===== src/rtl/core_pkg.sv =====
// Shared types and constants for the core front end.
// Holds the fetch FSM encoding, reset PC default, NOP word and instruction size.
package core_pkg;

   typedef enum logic [2:0] {
      ST_BOOT  = 3'd0,
      ST_REQ   = 3'd1,
      ST_WAIT  = 3'd2,
      ST_ISSUE = 3'd3,
      ST_HALT  = 3'd4
   } fetch_state_e;

   localparam logic [31:0] DEF_RESET_PC = 32'h0100_0000;
   localparam logic [31:0] NOP_INST     = 32'h0000_0013;
   localparam int          INST_BYTES   = 4;

endpackage


===== src/rtl/pc_next_logic.sv =====
// Next-PC select and taken-target alignment check (combinational).
// Ports: i_pc, i_pcsel, i_target in; o_next_pc, o_misalign out.
module pc_next_logic
   import core_pkg::*;
#(
   parameter int XLEN = 32
) (
   input  logic [XLEN-1:0] i_pc,
   input  logic            i_pcsel,
   input  logic [XLEN-1:0] i_target,
   output logic [XLEN-1:0] o_next_pc,
   output logic            o_misalign
);

   logic [XLEN-1:0] w_seq_pc;
   logic [XLEN-1:0] w_tgt_pc;

   // Sequential step wraps modulo 2^XLEN.
   assign w_seq_pc = i_pc + XLEN'(INST_BYTES);
   // Bit 0 of a target is dropped, as JALR does.
   assign w_tgt_pc = i_target & ~XLEN'(1);

   assign o_next_pc  = i_pcsel ? w_tgt_pc : w_seq_pc;
   assign o_misalign = i_pcsel & i_target[1];

endmodule


===== src/rtl/fetch_unit.sv =====
// Single-issue fetch sequencer: holds the PC, requests words from imem,
// presents one instruction to execute and steps the PC on accept.
// Ports: clock/reset; PCSel, alu_target from control/ALU; imem_req_* and
// imem_rsp_* to memory; inst_* to execute; misalign_err, retired_count status.
module fetch_unit
   import core_pkg::*;
#(
   parameter int              XLEN     = 32,
   parameter logic [XLEN-1:0] RESET_PC = XLEN'(DEF_RESET_PC)
) (
   input  logic            clock,
   input  logic            reset,
   input  logic            PCSel,
   input  logic [XLEN-1:0] alu_target,
   output logic            imem_req_valid,
   input  logic            imem_req_ready,
   output logic [XLEN-1:0] imem_req_addr,
   input  logic            imem_rsp_valid,
   input  logic [XLEN-1:0] imem_rsp_data,
   output logic            inst_valid,
   input  logic            inst_ready,
   output logic [XLEN-1:0] inst_pc,
   output logic [XLEN-1:0] inst_data,
   output logic            misalign_err,
   output logic [31:0]     retired_count
);

   fetch_state_e    r_state;
   logic [XLEN-1:0] r_pc;
   logic            r_req_valid;
   logic            r_inst_valid;
   logic [XLEN-1:0] r_inst_pc;
   logic [XLEN-1:0] r_inst_data;
   logic            r_misalign;
   logic [31:0]     r_retired;

   logic [XLEN-1:0] w_next_pc;
   logic            w_misalign;
   logic            w_accept;

   pc_next_logic #(.XLEN(XLEN)) u_pc_next (
      .i_pc       (r_pc),
      .i_pcsel    (PCSel),
      .i_target   (alu_target),
      .o_next_pc  (w_next_pc),
      .o_misalign (w_misalign)
   );

   assign w_accept = r_inst_valid & inst_ready;

   always_ff @(posedge clock or posedge reset) begin
      if (reset) begin
         r_state      <= ST_BOOT;
         r_pc         <= RESET_PC;
         r_req_valid  <= 1'b0;
         r_inst_valid <= 1'b0;
         r_inst_pc    <= RESET_PC;
         r_inst_data  <= XLEN'(NOP_INST);
         r_misalign   <= 1'b0;
         r_retired    <= 32'd0;
      end else begin
         unique case (r_state)
            ST_BOOT: begin
               r_state     <= ST_REQ;
               r_req_valid <= 1'b1;
            end
            ST_REQ: begin
               if (imem_req_ready) begin
                  r_state     <= ST_WAIT;
                  r_req_valid <= 1'b0;
               end
            end
            ST_WAIT: begin
               if (imem_rsp_valid) begin
                  r_state      <= ST_ISSUE;
                  r_inst_data  <= imem_rsp_data;
                  r_inst_pc    <= r_pc;
                  r_inst_valid <= 1'b1;
               end
            end
            ST_ISSUE: begin
               // Responses arriving here are stray and never captured.
               if (w_accept) begin
                  r_retired    <= r_retired + 32'd1;
                  r_inst_valid <= 1'b0;
                  if (w_misalign) begin
                     // PC keeps the faulting instruction's address.
                     r_misalign <= 1'b1;
                     r_state    <= ST_HALT;
                  end else begin
                     r_pc        <= w_next_pc;
                     r_req_valid <= 1'b1;
                     r_state     <= ST_REQ;
                  end
               end
            end
            ST_HALT: begin
               r_req_valid  <= 1'b0;
               r_inst_valid <= 1'b0;
            end
            default: begin
               r_state      <= ST_HALT;
               r_req_valid  <= 1'b0;
               r_inst_valid <= 1'b0;
            end
         endcase
      end
   end

   assign imem_req_valid = r_req_valid;
   assign imem_req_addr  = r_pc;
   assign inst_valid     = r_inst_valid;
   assign inst_pc        = r_inst_pc;
   assign inst_data      = r_inst_data;
   assign misalign_err   = r_misalign;
   assign retired_count  = r_retired;

endmodule


===== config.mk =====
export PLATFORM = ihp-sg13g2
export DESIGN_NAME = fetch_unit
export DESIGN_NICKNAME = d
export VERILOG_FILES = /design/src/rtl/core_pkg.sv /design/src/rtl/pc_next_logic.sv /design/src/rtl/fetch_unit.sv
export SDC_FILE = /design/constraint.sdc
export NUM_CORES = 1
export LEC_CHECK = 0
export ABC_CLOCK_PERIOD_IN_PS = 3740
export BUFFER_PORTS_ARGS = -buffer_cell sg13g2_buf_2
export CAP_MARGIN = 20
export CELL_PAD_IN_SITES_DETAIL_PLACEMENT = 1
export CELL_PAD_IN_SITES_GLOBAL_PLACEMENT = 2
export CORE_ASPECT_RATIO = 0.6
export CORE_MARGIN = 20
export CORE_UTILIZATION = 36
export CTS_BUF_LIST = sg13g2_buf_8
export DETAILED_ROUTE_END_ITERATION = 8
export PLACE_DENSITY_LB_ADDON = 0.1
export RECOVER_POWER = 50
export SYNTH_ARGS = -nofsm -noshare
export SYNTH_HDL_FRONTEND = slang
export SYNTH_SLANG_ARGS = --single-unit

===== constraint.sdc =====
create_clock -name clock -period 3.74 [get_ports clock]
set_input_delay 0.374 -clock clock [delete_from_list [all_inputs] [get_ports clock]]
set_output_delay 0.374 -clock clock [all_outputs]
set_load 0.01 [all_outputs]

Yosys cells after proc, flatten, opt, wreduce, memory -nomap -nowiden
Index checks and enable logic that the tools add are counted.
- add/subtract/negate cells: 2
- equal/unequal tests: 8
- multiplexer cells: 13
- bitwise operators: 6
- reduce and logical (&&, ||, !) cells: 9
- operator list (operator ; number):
    adder 32 x 1 -> 32 bit, second input constant ; 1
    adder 32 x 3 -> 32 bit, second input constant ; 1
    two-way mux 32 bit ; 1
    one-hot mux 3 bit (5 select lines) ; 1
    two-way mux 3 bit ; 4
    AND reduction 3 bit ; 3
    != test 2 bit, second input constant ; 4
    AND reduction 4 bit ; 2
    == test 3 x 2 -> 1 bit, second input constant ; 2
    two-way mux 1 bit ; 5
    inverter 1 bit ; 4
    one-hot mux 1 bit (4 select lines) ; 1
    AND reduction 2 bit ; 2
    == test 3 x 1 -> 1 bit, second input constant ; 1
    == test 3 bit, second input constant ; 1
    logical NOT 3 bit ; 1
    one-hot mux 1 bit (3 select lines) ; 1
    AND 1 bit ; 2
    OR reduction 2 bit ; 1
- flip-flop bits (word level): 134
- input bits: 70
- output and inout port bits: 131
- word-level logic and storage cells: 46

Longest topological paths before layout
- depth after elaboration: 4
- depth in mapped cells: 9
- depth with buffers taken out: 5

Cells and area by module
A second synthesis with hierarchy kept.
- cells, all modules: 555
- area total of the unflattened synthesis: 11697.4 um^2
- by module, submodules not included (module ; times used ; cells an instance ; area each (um^2) ; sequential area each (um^2)):
    fetch_unit ; 1 ; 368 ; 9823.1 ; 6564.5
    pc_next_logic ; 1 ; 187 ; 1874.3 ; 0.0

Least setup slack after synthesis
Ideal clock, no wire load.
- kind: input-to-reg
- start: input port inst_ready
- end: register r_retired[15] (netlist: retired_count[15])
- library setup time: 124 ps
- arrival time: 1287 ps
- data required time: 3616 ps
- setup slack: 2329 ps
- cell stages on the path: 6
- cells stage by stage: nand2_1 nor4_2 and4_1 buf_8 and4_1 xor2_1
- word-level cells in the longest chain between the ends: 2
- RTL lines (what ; RTL line ; text):
    start, declared ; fetch_unit.sv:21 ; input logic inst_ready,
    AND 1 bit ; fetch_unit.sv:49 ; assign w_accept = r_inst_valid & inst_ready;
    AND reduction 2 bit (no line) ; n/a ;
    end signal, assigned ; fetch_unit.sv:84 ; r_retired <= r_retired + 32'd1;
    end, declared ; fetch_unit.sv:35 ; logic [31:0] r_retired;
No other way between the ends.
A chain may end at the register's enable or synchronous reset.

Final worst setup path
- start: register r_state[2]
- end: register r_pc[16] (netlist: imem_req_addr[16])
- word-level cells in the longest chain between the ends: 2
- RTL lines (what ; RTL line ; text):
    start, declared ; fetch_unit.sv:28 ; fetch_state_e r_state;
    start signal, assigned ; fetch_unit.sv:53 ; r_state <= ST_BOOT;
    start signal, assigned ; fetch_unit.sv:64 ; r_state <= ST_REQ;
    start signal, assigned ; fetch_unit.sv:69 ; r_state <= ST_WAIT;
    == test 3 x 2 -> 1 bit ; fetch_unit.sv:62 ; unique case (r_state)
    AND reduction 3 bit (no line) ; n/a ;
    end signal, assigned ; fetch_unit.sv:91 ; r_pc <= w_next_pc;
    end, declared ; fetch_unit.sv:29 ; logic [XLEN-1:0] r_pc;
No other way between the ends.

==> impl_metrics.tcl <==
set metrics [dict create \
    fin_util_pct 45.7 \
    skew_ns 0.00645 \
    wl_metal2_mm 16.7 \
    slew_headroom_pct 74.6 \
    dp_hpwl_mm 24.5 \
    diodes 0 \
    clk_pin_slew_ns 0.03 \
    cts_buffer_depth 3 \
    power_density_mw_per_mm2 318 \
    start_util_pct 36.9 \
    cts.sinks 132 \
    drcViolationCount 0 \
    routabilityCongestion 0.522 \
    synth_commonest_cells "dfrbpq_1, mux2_1, nor2_1, nand2_1, o21ai_1" \
    nNetsFinal 940 \
    worstPathArrival_ns 2.02 \
    syn_area_mm2 0.0116 \
    leakagePower_nw 1080 \
    post-route-period-util_pct 50.1 \
    violations "fanout limit" \
    worst_slew_pin_slew_ns 0.638 \
    grt-ovfl-total 0 \
    yosysMostFrequentCell "dfrbpq_1" \
    drive_gt1_share_pct 17.1 \
    yosys-top-cells-area "dfrbpq_1, mux2_1, xnor2_1" \
    start_kind "flip-flop" \
    drv_fanout 1 \
    syn_area_per_cell_um2 19.1 \
    grt_max_degree 17 \
    rsz0062_at_grt "false" \
    status "finished, violations left" \
    ys.flop_type "dfrbpq_1" \
    fmax_mhz 534 \
    drt_first_pass_iters 4 \
    cts_root_buf "buf_8" \
    port_buffers 197 \
    die_h_um 179 \
    wl_metal3_mm 13.7 \
    htreeDepth 5 \
    die_area_mm2 0.0488 \
    core_mm2 0.0315 \
    critPathKind "flip-flop to flip-flop" \
    drt-initial-drc-count 187 \
    via_per_inst 6.17 \
    grt.total_usage_pct 8.17 \
    ys_ff_latch 132 \
    grt_pass1_wl_mm 45.3 \
    cts_buffers 49 \
    synthToLayoutAreaGrowth_pct 23.7 \
    die_w_um 272 \
    crit_fanout 8 \
    cap_violations 0 \
    io_pins 201 \
    antenna_found_initial 0 \
    tns_ns 0 \
    setup_violations 0 \
    hold_viol_final 0 \
    via_count 5384 \
    routedWlPerCell_um 35.1 \
    final.min_clock_period_ns 1.87 \
    clkLatencyLatePin_ns 0.30 \
    drt-total-wl_mm 30.6 \
    endpoint_kind "flip-flop" \
    peakVddDrop_uv 2690 \
    finalMaxSlewViolations 0 \
    wl_metal4_um 234 \
    yosysTopAreaCellShare_pct 55.5 \
    synth_warnings 1 \
    cts_hold_buf 0 \
    grt_pass1_vias 5918 \
    fillers 2133 \
    hold_class "input port to flip-flop" \
    taps 0 \
    drtAntennaViolNets 0 \
    yosysUniqueCellTypes 33 \
    cts_resized 0 \
    critPathRequiredTime_ns 3.88 \
    yosysSeqAreaShare_pct 55.5 \
    synth_cells 610 \
    cts_tree "done" \
    postCtsSetupBuffers 0 \
    row_count 36 \
    yosysTopAreaCell "dfrbpq_1" \
]
-- through the flow --
stage                     setup slack, ns  instances  instance area, um^2  hold WS [ns]  power, mW
after floorplan                     0.902        611                11700         0.281       2.89
after global placement               1.77        819                13400         0.272       3.23
after global routing                 1.67        872                14400         0.192       4.78
after CTS                            1.80        872                14600         0.185       4.70
final                                1.87        872                14400         0.208       4.59
after detailed placement             1.66        819                13400         0.276       3.25
-- worst max-delay path: stages, from the launching register on --
cell	delay (ns)
dfrbpq_1	0.23
nand2b_1	0.23
nor3_1	0.45
buf_2	0.26
buf_1	0.20
nand4_1	0.18
a221oi_1	0.18
-- power by group --
group	switching [mW]	internal, mW
registers	0.119	2.35
logic	0.348	0.330
clock network	0.482	0.960
total	0.948	3.64
-- cell type report --
class                      count  area [um^2]  share of cell area, %
sequential                   132         6470                   44.9
clock inverter                 4         21.8                  0.151
multi-input combinational    396         4530                   31.4
inverter                      30          163                   1.13
tie                            2         14.5                  0.101
clock buffer                  49         1160                   8.02
timing repair buffer         259         2060                   14.3
-- placed cells by master (no fill, tap or decap) --
master,count
buf_1,161
dfrbpq_1,132
buf_2,98
mux2_1,61
buf_8,49
nor2_1,40
nand2_1,36
inv_1,34
o21ai_1,32
nand3_1,25
nand4_1,23
a22oi_1,23
xnor2_1,23
nor3_1,19
a221oi_1,14
and2_1,13
a21oi_1,12
nand3b_1,9
and3_1,9
nor4_1,9
xor2_1,9
nor2b_1,8
and4_1,7
nand2b_1,6
a21o_1,6
or3_1,5
or2_1,3
or4_1,2
tielo,2
nor2b_2,1
nor4_2,1
-- path summary, 6_finish.rpt --
path	from	endpoint	slack, ns	cells past startpoint
worst min-delay path	imem_rsp_data[1]	inst_data[1]	0.21	2
worst max-delay path	r_state[2]	imem_req_addr[16]	1.87	6
max in group asynchronous	reset	imem_req_valid	2.51	5
worst max register to register	r_state[2]	imem_req_addr[16]	1.87	6
min in group asynchronous	reset	retired_count[30]	0.57	3
worst min register to register	retired_count[31]	retired_count[31]	0.27	1
-- kinds of logic (layout without fill, tap and decap cells) --
logic type,count (synthesis),after routing,synth area share (%)
xor+xnor,32,32,3.99
compound gates,87,87,7.97
mux,61,61,9.51
other cells,1,2,0.0623
flops,132,132,55.5
simple gates,216,216,17.4
buf+inv,81,342,5.50
-- routing by layer --
| layer | track usage [%] | vias up | part of all wire (%) |
|---|---|---|---|
| Metal2 | 20.0 | 2560 | 54 |
| Metal5 | 0 | - | 0 |
| Metal4 | 0 | 0 | 0.76 |
| Metal1 | - | 2784 | - |
| Metal3 | 13.4 | 40 | 45 |
-- sequential cells by signal, summed over array words and instances, names as in the netlist --
register / flops
imem_req_addr: 31
imem_req_valid: 1
inst_data: 32
inst_pc: 31
inst_valid: 1
misalign_err: 1
r_state: 3
retired_count: 32
Note: power is estimated with default switching activity, not from simulation.
